**src/rtl/timer_clint_pkg.sv**
```systemverilog
// Shared constants and helpers for the memory-mapped machine timer / software-interrupt block.
package timer_clint_pkg;

  localparam logic [31:0] CLINT_BASE = 32'h0200_0000;

  localparam logic [11:0] CLINT_MSIP        = 12'h000;
  localparam logic [11:0] CLINT_CTRL        = 12'h004;
  localparam logic [11:0] CLINT_MTIMECMP_LO = 12'h008;
  localparam logic [11:0] CLINT_MTIMECMP_HI = 12'h00C;
  localparam logic [11:0] CLINT_MTIME_LO    = 12'h010;
  localparam logic [11:0] CLINT_MTIME_HI    = 12'h014;

  localparam int unsigned REG_IDX_W = 10;

  localparam logic [REG_IDX_W-1:0] IDX_MSIP        = CLINT_MSIP[11:2];
  localparam logic [REG_IDX_W-1:0] IDX_CTRL        = CLINT_CTRL[11:2];
  localparam logic [REG_IDX_W-1:0] IDX_MTIMECMP_LO = CLINT_MTIMECMP_LO[11:2];
  localparam logic [REG_IDX_W-1:0] IDX_MTIMECMP_HI = CLINT_MTIMECMP_HI[11:2];
  localparam logic [REG_IDX_W-1:0] IDX_MTIME_LO    = CLINT_MTIME_LO[11:2];
  localparam logic [REG_IDX_W-1:0] IDX_MTIME_HI    = CLINT_MTIME_HI[11:2];

  localparam logic OP_READ  = 1'b0;
  localparam logic OP_WRITE = 1'b1;

  // Bus request payload as seen by the register block.
  typedef struct packed {
    logic                 sel;
    logic                 op;
    logic [REG_IDX_W-1:0] idx;
    logic [3:0]           mask;
    logic [31:0]          wdata;
  } clint_req_t;

  // Byte-lane merge: lanes with mask=1 take wdata, others keep old.
  function automatic logic [31:0] merge_bytes(input logic [31:0] old_val,
                                              input logic [31:0] wdata,
                                              input logic [3:0]  mask);
    logic [31:0] bmask;
    bmask = {{8{mask[3]}}, {8{mask[2]}}, {8{mask[1]}}, {8{mask[0]}}};
    return (old_val & ~bmask) | (wdata & bmask);
  endfunction

endpackage

```
**src/rtl/timer_clint_if.sv**
```systemverilog
// Data-bus port of the timer block plus its interrupt outputs.
interface timer_clint_if;
  logic        io_sel;
  logic [31:0] io_addr;
  logic        io_op;
  logic [3:0]  io_mask;
  logic [31:0] io_wdata;
  logic [31:0] io_rdata;
  logic        io_timer_irq;
  logic        io_soft_irq;
  logic        io_interrupt;

  modport master (
    output io_sel, io_addr, io_op, io_mask, io_wdata,
    input  io_rdata, io_timer_irq, io_soft_irq, io_interrupt
  );

  modport slave (
    input  io_sel, io_addr, io_op, io_mask, io_wdata,
    output io_rdata, io_timer_irq, io_soft_irq, io_interrupt
  );
endinterface

```
**src/rtl/timer_prescaler.sv**
```systemverilog
// Free-running divider: counts 0..PRESCALE-1 while enabled, holds when disabled.
module timer_prescaler #(
  parameter int unsigned PRESCALE = 100
) (
  input  logic clk,
  input  logic rst,
  input  logic en,
  output logic tick_c
);

  localparam int unsigned CNT_W = (PRESCALE > 1) ? $clog2(PRESCALE) : 1;
  localparam logic [CNT_W-1:0] CNT_MAX = CNT_W'(PRESCALE - 1);

  logic [CNT_W-1:0] count_q;

  always_ff @(posedge clk) begin
    if (rst) begin
      count_q <= '0;
    end else if (en) begin
      count_q <= (count_q == CNT_MAX) ? '0 : count_q + CNT_W'(1);
    end
  end

  assign tick_c = en && (count_q == CNT_MAX);

endmodule

```
**src/rtl/timer_clint.sv**
```systemverilog
// Machine timer (64-bit mtime/mtimecmp) and MSIP software interrupt on the data bus.
// Define TIMER_SHADOW_READ_EN to latch mtime[63:32] on MTIME_LO reads for atomic 64-bit reads.
module timer_clint
  import timer_clint_pkg::*;
#(
  parameter int unsigned PRESCALE       = 100,
  parameter logic [63:0] MTIMECMP_RESET = 64'hFFFF_FFFF_FFFF_FFFF
) (
  input  logic          clk,
  input  logic          rst,
  timer_clint_if.slave  bus
);

  clint_req_t  req;
  logic        wr_c;
  logic        rd_c;
  logic        mtime_wr_c;
  logic        tick_c;
  logic        unused_addr_bits;

  logic [63:0] mtime_q,     mtime_d;
  logic [63:0] mtimecmp_q,  mtimecmp_d;
  logic        msip_q,      msip_d;
  logic        en_q,        en_d;
  logic        timer_irq_q, timer_irq_d;
  logic        intr_q,      intr_d;
  logic [31:0] rdata_q,     rdata_d;

  assign req = '{sel:   bus.io_sel,
                 op:    bus.io_op,
                 idx:   bus.io_addr[11:2],
                 mask:  bus.io_mask,
                 wdata: bus.io_wdata};

  assign unused_addr_bits = ^{bus.io_addr[31:12], bus.io_addr[1:0]};

  assign wr_c       = req.sel && (req.op == OP_WRITE);
  assign rd_c       = req.sel && (req.op == OP_READ);
  assign mtime_wr_c = wr_c && ((req.idx == IDX_MTIME_LO) || (req.idx == IDX_MTIME_HI));

  timer_prescaler #(.PRESCALE(PRESCALE)) u_prescaler (
    .clk    (clk),
    .rst    (rst),
    .en     (en_q),
    .tick_c (tick_c)
  );

`ifdef TIMER_SHADOW_READ_EN
  logic [31:0] shadow_q;

  // Capture the pre-increment HI alongside the LO value being returned.
  always_ff @(posedge clk) begin
    if (rst) begin
      shadow_q <= '0;
    end else if (rd_c && (req.idx == IDX_MTIME_LO)) begin
      shadow_q <= mtime_q[63:32];
    end
  end
`else
  logic unused_rd;
  assign unused_rd = rd_c;
`endif

  // Next-state for register file, compare and read mux.
  always_comb begin
    msip_d     = msip_q;
    en_d       = en_q;
    mtimecmp_d = mtimecmp_q;
    mtime_d    = mtime_q;
    rdata_d    = '0;

    if (wr_c) begin
      case (req.idx)
        IDX_MSIP:        if (req.mask[0]) msip_d = req.wdata[0];
        IDX_CTRL:        if (req.mask[0]) en_d   = req.wdata[0];
        IDX_MTIMECMP_LO: mtimecmp_d[31:0]  = merge_bytes(mtimecmp_q[31:0],  req.wdata, req.mask);
        IDX_MTIMECMP_HI: mtimecmp_d[63:32] = merge_bytes(mtimecmp_q[63:32], req.wdata, req.mask);
        IDX_MTIME_LO:    mtime_d[31:0]     = merge_bytes(mtime_q[31:0],     req.wdata, req.mask);
        IDX_MTIME_HI:    mtime_d[63:32]    = merge_bytes(mtime_q[63:32],    req.wdata, req.mask);
        default: ;
      endcase
    end

    // A software write to either mtime half suppresses the whole increment.
    if (tick_c && !mtime_wr_c) begin
      mtime_d = mtime_q + 64'd1;
    end

    case (req.idx)
      IDX_MSIP:        rdata_d = {31'd0, msip_q};
      IDX_CTRL:        rdata_d = {31'd0, en_q};
      IDX_MTIMECMP_LO: rdata_d = mtimecmp_q[31:0];
      IDX_MTIMECMP_HI: rdata_d = mtimecmp_q[63:32];
      IDX_MTIME_LO:    rdata_d = mtime_q[31:0];
`ifdef TIMER_SHADOW_READ_EN
      IDX_MTIME_HI:    rdata_d = shadow_q;
`else
      IDX_MTIME_HI:    rdata_d = mtime_q[63:32];
`endif
      default:         rdata_d = '0;
    endcase

    timer_irq_d = (mtime_q >= mtimecmp_q);
    intr_d      = timer_irq_d | msip_d;
  end

  always_ff @(posedge clk) begin
    if (rst) begin
      mtime_q     <= '0;
      mtimecmp_q  <= MTIMECMP_RESET;
      msip_q      <= 1'b0;
      en_q        <= 1'b1;
      timer_irq_q <= 1'b0;
      intr_q      <= 1'b0;
      rdata_q     <= '0;
    end else begin
      mtime_q     <= mtime_d;
      mtimecmp_q  <= mtimecmp_d;
      msip_q      <= msip_d;
      en_q        <= en_d;
      timer_irq_q <= timer_irq_d;
      intr_q      <= intr_d;
      rdata_q     <= rdata_d;
    end
  end

  // Interrupt is its own flop fed by the OR of the next irq values, so it never glitches.
  assign bus.io_rdata     = rdata_q;
  assign bus.io_timer_irq = timer_irq_q;
  assign bus.io_soft_irq  = msip_q;
  assign bus.io_interrupt = intr_q;

endmodule

```
**src/flat_wrapper.sv**
```systemverilog
// flat-port wrapper written by rule: the top's interface ports become plain ports
module timer_clint_flat import timer_clint_pkg::*;
#(
  parameter int unsigned PRESCALE       = 100,
  parameter logic [63:0] MTIMECMP_RESET = 64'hFFFF_FFFF_FFFF_FFFF
)
  (clk, rst, bus_io_sel, bus_io_addr, bus_io_op, bus_io_mask, bus_io_wdata, bus_io_rdata, bus_io_timer_irq, bus_io_soft_irq, bus_io_interrupt);
  timer_clint_if bus_i ();
  input  logic clk;
  input  logic rst;
  input wire logic [$bits(bus_i.io_sel)-1:0] bus_io_sel;
  input wire logic [$bits(bus_i.io_addr)-1:0] bus_io_addr;
  input wire logic [$bits(bus_i.io_op)-1:0] bus_io_op;
  input wire logic [$bits(bus_i.io_mask)-1:0] bus_io_mask;
  input wire logic [$bits(bus_i.io_wdata)-1:0] bus_io_wdata;
  output wire logic [$bits(bus_i.io_rdata)-1:0] bus_io_rdata;
  output wire logic [$bits(bus_i.io_timer_irq)-1:0] bus_io_timer_irq;
  output wire logic [$bits(bus_i.io_soft_irq)-1:0] bus_io_soft_irq;
  output wire logic [$bits(bus_i.io_interrupt)-1:0] bus_io_interrupt;
  assign bus_i.io_sel = bus_io_sel;
  assign bus_i.io_addr = bus_io_addr;
  assign bus_i.io_op = bus_io_op;
  assign bus_i.io_mask = bus_io_mask;
  assign bus_i.io_wdata = bus_io_wdata;
  assign bus_io_rdata = bus_i.io_rdata;
  assign bus_io_timer_irq = bus_i.io_timer_irq;
  assign bus_io_soft_irq = bus_i.io_soft_irq;
  assign bus_io_interrupt = bus_i.io_interrupt;
  timer_clint #(.PRESCALE(PRESCALE), .MTIMECMP_RESET(MTIMECMP_RESET)) u_core (.clk(clk), .rst(rst), .bus(bus_i));
endmodule
```
**config.mk**
```make
export PLATFORM = ihp-sg13g2
export DESIGN_NAME = timer_clint_flat
export DESIGN_NICKNAME = d
export VERILOG_FILES = /design/src/rtl/timer_clint_pkg.sv /design/src/rtl/timer_clint_if.sv /design/src/rtl/timer_prescaler.sv /design/src/rtl/timer_clint.sv /design/src/flat_wrapper.sv
export SDC_FILE = /design/constraint.sdc
export NUM_CORES = 1
export LEC_CHECK = 0
export ABC_AREA = 0
export BUFFER_PORTS_ARGS = -buffer_cell sg13g2_buf_2
export CAP_MARGIN = 40
export CORE_ASPECT_RATIO = 1.5
export CORE_UTILIZATION = 50
export DETAILED_ROUTE_END_ITERATION = 8
export PLACE_DENSITY = 0.8
export SLEW_MARGIN = 20
export SYNTH_ARGS = -nofsm -noshare
export SYNTH_HDL_FRONTEND = slang
export SYNTH_SLANG_ARGS = --single-unit
```
**constraint.sdc**
```tcl
create_clock -name clk -period 1.9 [get_ports clk]
set_input_delay 0 -clock clk [delete_from_list [all_inputs] [get_ports clk]]
set_output_delay 0 -clock clk [all_outputs]
set_load 0.005 [all_outputs]
```
== Yosys cells after proc, flatten, opt, wreduce, memory -nomap -nowiden ==
Index checks and enable logic that the tools add are counted.

* Register bits: 171
* Output and inout port bits: 35
* Input port bits: 72

* Equality and inequality tests: 6
* $add $sub $neg: 2
* Bitwise gates (word level): 11
* Reduce and logical (&&, ||, !) cells: 15
* Magnitude comparators: 1
* Multiplexer cells: 9

{| class="wikitable"
|+ Operators with widths
! cell !! number
|-
| 32-bit one-hot mux with 6 select lines || 1
|-
| 32-bit AND || 5
|-
| 64-bit 2-to-1 mux || 2
|-
| 32-bit bitwise OR || 4
|-
| 64-bit by 1-bit adder with 64-bit output, second input constant || 1
|-
| 64-bit greater-or-equal comparator || 1
|-
| 32-bit 2-to-1 mux || 2
|-
| 32-bit NOT || 1
|-
| 10-bit by 2-bit == test with 1-bit output, second input constant || 2
|-
| 10-bit by 3-bit == test with 1-bit output, second input constant || 2
|-
| 10-bit by 1-bit == test with 1-bit output, second input constant || 1
|-
| 10-bit logical NOT || 1
|-
| 2-bit AND reduction || 4
|-
| 7-bit by 1-bit adder with 7-bit output, second input constant || 1
|-
| 7-bit == test, second input constant || 1
|-
| 7-bit 2-to-1 mux || 1
|-
| 2-bit nonzero test || 3
|-
| 1-bit logical AND || 4
|-
| 1-bit 2-to-1 mux || 3
|-
| 3-bit AND reduction || 1
|-
| 1-bit logical NOT || 1
|-
| 1-bit logical OR || 1
|-
| 1-bit bitwise OR || 1
|}

== Depth between registers and ports, before layout ==
Gate-level depths: netlist of run 1.

* Word-level depth: 7
* Mapped depth: 12

== Modules after synthesis ==
A second synthesis of run 1 with hierarchy kept.

* Cells, all modules: 1372
* Area, all modules: 19925.6 µm²

{| class="wikitable"
|+ Modules (own cells, without submodules)
! module !! cells an instance !! instances !! area an instance (µm²) !! sequential area each (µm²)
|-
| timer_clint || 1335 || 1 || 19292.3 || 8034.2
|-
| timer_prescaler || 37 || 1 || 633.2 || 342.9
|}

== Worst setup path before layout of run 1 ==
OpenSTA, ideal clock, no wires.

* Kind: flip-flop to flip-flop
* Start point: reg u_core.mtime_q[19]
* End point: reg u_core.mtime_q[59]
* Data required time: 1.762 ns
* Cell stages (with the launch flop): 13
* Slack: 0.119 ns
* Path buffers: 4
* Data arrival time: 1.643 ns
* Cell sequence: dfrbpq_1 > buf_8 > nand3_1 > buf_4 > or4_2 > buf_8 > nor3_2 > nand4_1 > nor2_2 > and2_2 > buf_8 > nand3_1 > a221oi_1

* Word-level cells in the longest chain between the ends: 2

{| class="wikitable"
|+ RTL lines
! item !! line !! text
|-
| from (decl) || timer_clint.sv:21 || <nowiki>logic [63:0] mtime_q, mtime_d;</nowiki>
|-
| from (signal assigned) || timer_clint.sv:117 || <nowiki>mtime_q <= mtime_d;</nowiki>
|-
| 64-bit by 1-bit adder with 64-bit output || timer_clint.sv:86 || <nowiki>mtime_d = mtime_q + 64'd1;</nowiki>
|-
| 64-bit 2-to-1 mux || timer_clint.sv:85 || <nowiki>if (tick_c && !mtime_wr_c) begin</nowiki>
|}

Every way passes these cells.
A chain may end at the register's enable or synchronous reset.

== Worst setup path in the final report of run 1 ==
* Start point: reg u_core.mtime_q[10]
* End point: reg u_core.mtime_q[34]

The elaborated chain is that of the path after synthesis.

==> impl_results.md, run 1 <==
* Largest family of logic cells by synthesized area: simple AND/OR/NAND/NOR gates
* GR Util Metal2 at 29.8%
* Data required, critical path at 2150 ps
* Min setup slack post-route at 95.2 ps
* Die width at 198 um
* IO Count at 107
* Area contributors post-synth: dfrbpq_1 (42%), o21ai_1 (5.6%), nand2_1 (5.0%)
* RSZ-0062 raised after global routing: yes
* VDD IR max at 10.9 mV
* Crit path capture type: flop
* Vias per std cell at 6.18
* Overall Power at 0.00867 W
* Shortest period the worst path allows at 1800 ps
* Net switching power at 0.00138 W
* Tcrit/Tclk final at 95.0%
* Layout area overhead at 20.9%
* Final setup fails at 0
* Initial DRC count at 897
* Post-synthesis compound-gate area fraction at 16.0%
* Core area at 39200 um2
* Antenna Cells at 0
* Vias in the first global route at 10300
* Critical path data arrival time at 2060 ps
* Placed insts at 1661
* Slew HR at 79.7%
* Seq cells post-synth at 171
* Setup Skew at 4.92 ps
* Hold WS at 32.4 ps
* First-pass DRT Iterations at 5
* Clock slew at reported path FFs at 30 ps
* Initial antenna violation count at 0
* Largest net degree at the start of global routing at 17
* Max-fanout violation count at 1
* Later-pin clock latency in the skew report at 380 ps
* Library cells used by synthesis at 40
* Crit Path Category: reg -> reg
* Grt ovf at 0
* Seq/Total Area, Yosys at 42.3%
* Metal3 usage at 14.8%
* Pins Over Slew Limit at 0
* Clock Sink Count at 171
* I/O Buffers at 84
* Root Buffer: buf_8
* H-tree levels at 5
* Placed inst area at 21700 um2
* Synth top area share at 42.3%
* WL/cell at 25.7 um
* CTS tree: done
* Cell taking the most area after synthesis: dfrbpq_1
* N_taps at 0
* MaxCap Viol Count at 0
* Multi-input gate area at 9720 um2
* PwrDens at 362 nW/um2
* DRC viols at 0
* Share of layout cells above drive strength 1 at 9.31%
* Comb power frac at 3.0%
* Final Hold Fails at 0
* Most crowded layer after global routing: Metal2
* Final HPWL DP at 35300 um
* Initial Util at 50.5%
* Status: complete, but fails checks
* Post-Synthesis Cells at 1365
* YS warnings at 1
* TritonCTS buffer count at 49
* Worst-Margin Slew at 510 ps
* Total track usage at 10.9%
* CP max FO at 5
* Mux cell area share after synthesis at 2.12%
* Sw Share at 15.9%
* Metal4 usage at 0.554%
* Clock power share at 43.0%
* First-pass GRT wire length at 69600 um
* Routed via count at 10900
* Maximum clock insertion buffer count at 3
* Fin cells at 1761
* Post-synthesis simple-gate area fraction at 28.1%
* Internal power at 0.00730 W
* Die area at 55100 um2
* Fillers at 2100
* Avg Cell Area, Syn at 14.5 um2
* Seq. cell area at 8380 um2
* GPL Wtd Cong at 0.534
* Nets at 1824
* Post-Syn Area at 19800 um2
* Final instance area at 23900 um2
* # rows at 64
* Startpoint Class: flop
* Static leakage at 1090 nW
* Post-Route WL at 45300 um
* Failing checks: fanout limit
* Sequential Power Share at 54.0%
* Max Freq at 0.554 GHz
* Hold Path Class: in -> reg
* Pre-CTS worst setup slack at 67.7 ps
* Final ANT Viol Nets at 0
* Die Y at 279 um
* Xor/xnor share of the synthesized area at 2.78%
==> flip-flops by register name, indices dropped and copies added (netlist names) <==
signal	flops
u_core.bus.io_interrupt	1
u_core.bus.io_rdata	32
u_core.bus.io_soft_irq	1
u_core.bus.io_timer_irq	1
u_core.en_q	1
u_core.mtime_q	64
u_core.mtimecmp_q	64
u_core.u_prescaler.count_q	7
==> final cells by class <==
class,instances,area share [%]
Timing Repair Buffer,297,11.3
Sequential cell,171,35.0
Clock buffer,49,6.28
Inverter,63,1.43
Clock inverter,11,0.250
Tie cell,171,5.18
Multi-Input combinational cell,999,40.6
==> what timing repair did <==
item	4_1_cts	5_1_grt
hold buffers	37	0
hold endpoints to repair	134	0
gates resized for setup	0	5
setup buffers	0	4
setup endpoints to repair	0	10
==> through the flow <==
step,utilization [%],setup TNS (ps)
final,61.0,0
after global routing,61.0,-22.4
after CTS,60.9,0
after detailed placement,55.4,0
after global placement,55.4,0
after floorplan,-,0
==> path summary, 6_finish.rpt <==
check	start	endpoint	slack, ps	cells past startpoint
setup / recovery	u_core.mtime_q[10]$_SDFFE_PP0P_	u_core.mtime_q[34]$_SDFFE_PP0P_	100	11
hold / removal	bus_io_mask[3]	u_core.mtimecmp_q[60]$_SDFFE_PP1P_	30	4
setup reg to reg	u_core.mtime_q[10]$_SDFFE_PP0P_	u_core.mtime_q[34]$_SDFFE_PP0P_	100	11
hold reg to reg	u_core.mtime_q[29]$_SDFFE_PP0P_	u_core.mtime_q[29]$_SDFFE_PP0P_	330	2
==> cell usage in the layout, fill, tap and decap left out, types with 10 or more instances in the layout <==
cell and n:
dfrbpq_1 171, buf_16 16, nor2b_1 51, dlygate4sd3_1 37, and3_1 16, nor2_1 99
xor2_1 14, nor3_1 45, mux2_1 22, nor4_1 17, buf_1 161, nand2b_1 77
and4_1 10, buf_2 95, o21ai_1 123, buf_8 34, xnor2_1 24, and2_1 48
a22oi_1 54, nand3_1 62, nand2_1 136, inv_1 74, tiehi 171, nand4_1 26
a221oi_1 34, a21oi_1 97, nand3b_1 11
==> kinds of logic after synthesis <==
family | Yosys count
buf+inv | 194
compound gates | 316
mux | 23
other cells | 1
xor+xnor | 38
simple gates | 622
flops | 171
==> worst max-delay path: stages, from the launching register on <==
cell and delay [ps]:
dfrbpq_1 180, nand4_1 130, buf_1 140, or4_1 240, nor3_2 130, buf_2 130
nand3_1 110, buf_1 120, nor2_1 130, and2_1 150, or3_1 80, and4_1 150
==> per-layer routing <==
layer   share of wire, %  routed length (um)
Metal2                52               23700
Metal5             0.026                  12
Metal3                39               17500
Metal4               9.0                4100
==> synthesized netlist by cell type (all sizes together) <==
| library cell | instances |
|---|---|
| a21oi | 97 |
| tiehi | 1 |
| nand3b | 11 |
| a221oi | 34 |
| nor2b | 52 |
| dfrbpq | 171 |
| nand2 | 137 |
| buf | 131 |
| and3 | 17 |
| xnor2 | 24 |
| nand4 | 26 |
| and4 | 10 |
| or2 | 3 |
| nand2b | 77 |
| nor2 | 100 |
| nor3 | 50 |
| xor2 | 14 |
| inv | 63 |
| or4 | 3 |
| nor4 | 20 |
| mux2 | 23 |
| a21o | 8 |
| o21ai | 123 |
| a22oi | 54 |
| nand3 | 62 |
| and2 | 49 |
| or3 | 5 |
==> power by group through the flow <==
| stage | clock, W | combinational, W | sequential [W] |
|---|---|---|---|
| 6_report | 0.00373 | 0.000256 | 0.00468 |
| 2_1_floorplan | 0 | 0.000108 | 0.00472 |
| 3_5_place_dp | 0 | 0.000201 | 0.00472 |
| 4_1_cts | 0.00376 | 0.000249 | 0.00468 |
| 5_1_grt | 0.00393 | 0.000281 | 0.00468 |
| 3_3_place_gp | 0 | 0.000198 | 0.00472 |
(Power assumes the default switching activity.)
==> run 2: changes to the inputs <==
--- a/config.mk
+++ b/config.mk
@@ -12,6 +12,7 @@
 export CORE_UTILIZATION = 50
 export DETAILED_ROUTE_END_ITERATION = 8
 export PLACE_DENSITY = 0.8
+export RECOVER_POWER = 50
 export SLEW_MARGIN = 20
 export SYNTH_ARGS = -nofsm -noshare
 export SYNTH_HDL_FRONTEND = slang
==> run 2 against run 1 <==
Effect of this change: the flow still finishes with violations (fanout limit); sequential power about the same; die area stayed put; clock power about the same; fmax decreased by 0.14%; register-to-register slack hardly changed; sequential share of layout area increased by 0.13 points; critical path depth is the same; largest cell class unchanged; highest routed layer unchanged.
==> impl_results.md, run 2 (synthesis results as in run 1) <==
* H-tree levels at 5 (unchanged)
* Reg-to-Reg End: u_core.mtime_q[34]$_SDFFE_PP0P_
* Final Hold Fails at 0 (unchanged)
* Worst-Margin Slew at 539 ps (+29.6 ps)
* Grt ovf at 0 (unchanged)
* DRC viols at 0 (unchanged)
* MaxCap Viol Count at 0 (unchanged)
* First-pass GRT wire length at 69600 um (unchanged)
* Failing checks: fanout limit
* Tcrit/Tclk final at 95.1% (+0.13 points)
* Largest stage delay on the critical path at 250 ps (about the same)
* Initial Util at 50.5% (unchanged)
* Overall Power at 0.00868 W (about the same)
* Share of layout cells above drive strength 1 at 6.93% (-2.4 points)
* Final ANT Viol Nets at 0 (unchanged)
* CTS tree: done
* Later-pin clock latency in the skew report at 380 ps (about the same)
* WL/cell at 25.7 um (-0.15%)
* TritonCTS buffer count at 49 (unchanged)
* Post-Route WL at 45200 um (-0.15%)
* Clock Sink Count at 171 (unchanged)
* Placed inst area at 21700 um2 (unchanged)
* Most frequent cells in the layout: buf_1 (202), dfrbpq_1 (171), tiehi (171)
* Slew HR at 78.5% (-1.2 points)
* RSZ-0062 raised after global routing: yes
* Setup Skew at 7.16 ps (+2.24 ps)
* Total track usage at 10.9% (unchanged)
* Seq. cell area at 8380 um2 (unchanged)
* Multi-input gate area at 9710 um2 (about the same)
* R2R Setup Slk at 90 ps (about the same)
* Slowest CP cell: or4_1
* GPL Wtd Cong at 0.534 (unchanged)
* Layout area overhead at 20.4%
* Shortest period the worst path allows at 1810 ps (+2.48 ps)
* Worst r2r src: u_core.mtime_q[9]$_SDFFE_PP0P_
* Max-fanout violation count at 1 (unchanged)
* HP Start: bus_io_mask[3]
* VDD IR max at 10.9 mV (about the same)
* Root Buffer: buf_8
* Data required, critical path at 2160 ps (about the same)
* # rows at 64 (unchanged)
* Die Y at 279 um (unchanged)
* Hold Path End: u_core.mtimecmp_q[60]$_SDFFE_PP1P_
* Hold Path Class: in -> reg
* Fillers at 2123 (+1.1%)
* Max Freq at 0.553 GHz (-0.14%)
* Startpoint Class: flop
* N_taps at 0 (unchanged)
* Status: complete, but fails checks
* Routed via count at 10900 (+0.54%)
* Commonest non-fill, non-tap cell in the layout: buf_1
* Crit path capture type: flop
* CP top delay family: simple AND/OR/NAND/NOR gates
* Maximum clock insertion buffer count at 3 (unchanged)
* CP max FO at 5 (unchanged)
* PwrDens at 364 nW/um2 (+0.40%)
* Vias in the first global route at 10300 (unchanged)
* Final instance area at 23900 um2 (-0.36%)
* Pins Over Slew Limit at 0 (unchanged)
* Crit-path cells: nand4_1, buf_1, or4_1, nor3_2, buf_2, nand3_1, buf_1, nor2_1, and2_1, or3_1, and4_1
* Die width at 198 um (unchanged)
* IO Count at 107 (unchanged)
* First-pass DRT Iterations at 5 (unchanged)
* WHS Path Cells at 4 (unchanged)
* Core area at 39200 um2 (unchanged)
* Buf/Inv on CP at 3 (unchanged)
* Crit-path most repeated cell: buf_1
* Initial antenna violation count at 0 (unchanged)
* Worst Reg2Reg Path Length in Cells at 11 (unchanged)
* Final setup fails at 0 (unchanged)
* Crit Path Category: reg -> reg
* I/O Buffers at 84 (unchanged)
* Antenna Cells at 0 (unchanged)
* Critical path data arrival time at 2060 ps (about the same)
* Initial DRC count at 884 (-1.4%)
* Clock slew at reported path FFs at 30 ps (about the same)
* Largest net degree at the start of global routing at 17 (unchanged)
* Die area at 55100 um2 (unchanged)
* Vias per std cell at 6.21 (+0.54%)
* Final HPWL DP at 35300 um (unchanged)
* Nets at 1824 (unchanged)
* Crit path from: u_core.mtime_q[9]$_SDFFE_PP0P_
* Static leakage at 1090 nW (about the same)
## run 2: layout make-up
| type | instances | area share [%] |
|---|---|---|
| flip-flops and latches | 171 | 35.1 |
| inverters | 63 | 1.44 |
| clock buffers | 49 | 6.30 |
| multi-input cells | 999 | 40.7 |
| repair buffers | 297 | 11.0 |
| clock inverters | 11 | 0.251 |
| tie cells | 171 | 5.20 |
## run 2: repair_timing
action,CTS,global route
setup buffers,0,4
hold buffers,37,0
hold endpoints to repair,134,0
gates resized for setup,0,5
setup endpoints to repair,0,10
## run 2: metal layers
layer / global-route usage, % / wire length, um / share of wire (%)
Metal5: 0 / 39 / 0.086
Metal4: 0.554 / 4020 / 8.9
Metal3: 14.8 / 17500 / 39
Metal2: 29.8 / 23700 / 52
## run 2: worst max path at each step
stage / end / slack, ps / cells past startpoint
floorplan: u_core.mtime_q[59]$_SDFFE_PP0P_ / 120 / 12
global placement: u_core.mtime_q[63]$_SDFFE_PP0P_ / 160 / 10
detailed placement: u_core.mtime_q[63]$_SDFFE_PP0P_ / 70 / 10
CTS: u_core.mtime_q[62]$_SDFFE_PP0P_ / 50 / 10
global route: u_core.mtime_q[38]$_SDFFE_PP0P_ / -20 / 11
finish: u_core.mtime_q[34]$_SDFFE_PP0P_ / 90 / 11
## run 2: worst register-to-register path, stage by stage (launching register included)
cell and delay, ps:
dfrbpq_1 180, nand4_1 130, buf_1 150, or4_1 250
nor3_2 120, buf_2 130, nand3_1 110, buf_1 120
nor2_1 120, and2_1 150, or3_1 80, and4_1 150
## run 2: report_power, final
part | switching [W] | internal, W
Sequential | 0.00000315 | 0.00468
Combinational | 0.000158 | 0.0000976
Clock | 0.00122 | 0.00252
Total | 0.00138 | 0.00730
## run 2: per-stage QoR
stage	instances	utilization [%]	TNS [ps]	hold slack, ps	setup slack [ps]
finish	1761	60.8	0	31.9	92.7
global route	1761	60.8	-22.4	31.7	-16.1
CTS	1758	60.9	0	5.85	53.0
detailed placement	1661	55.4	0	213	67.7
global placement	1661	55.4	0	207	157
floorplan	1535	-	0	106	119
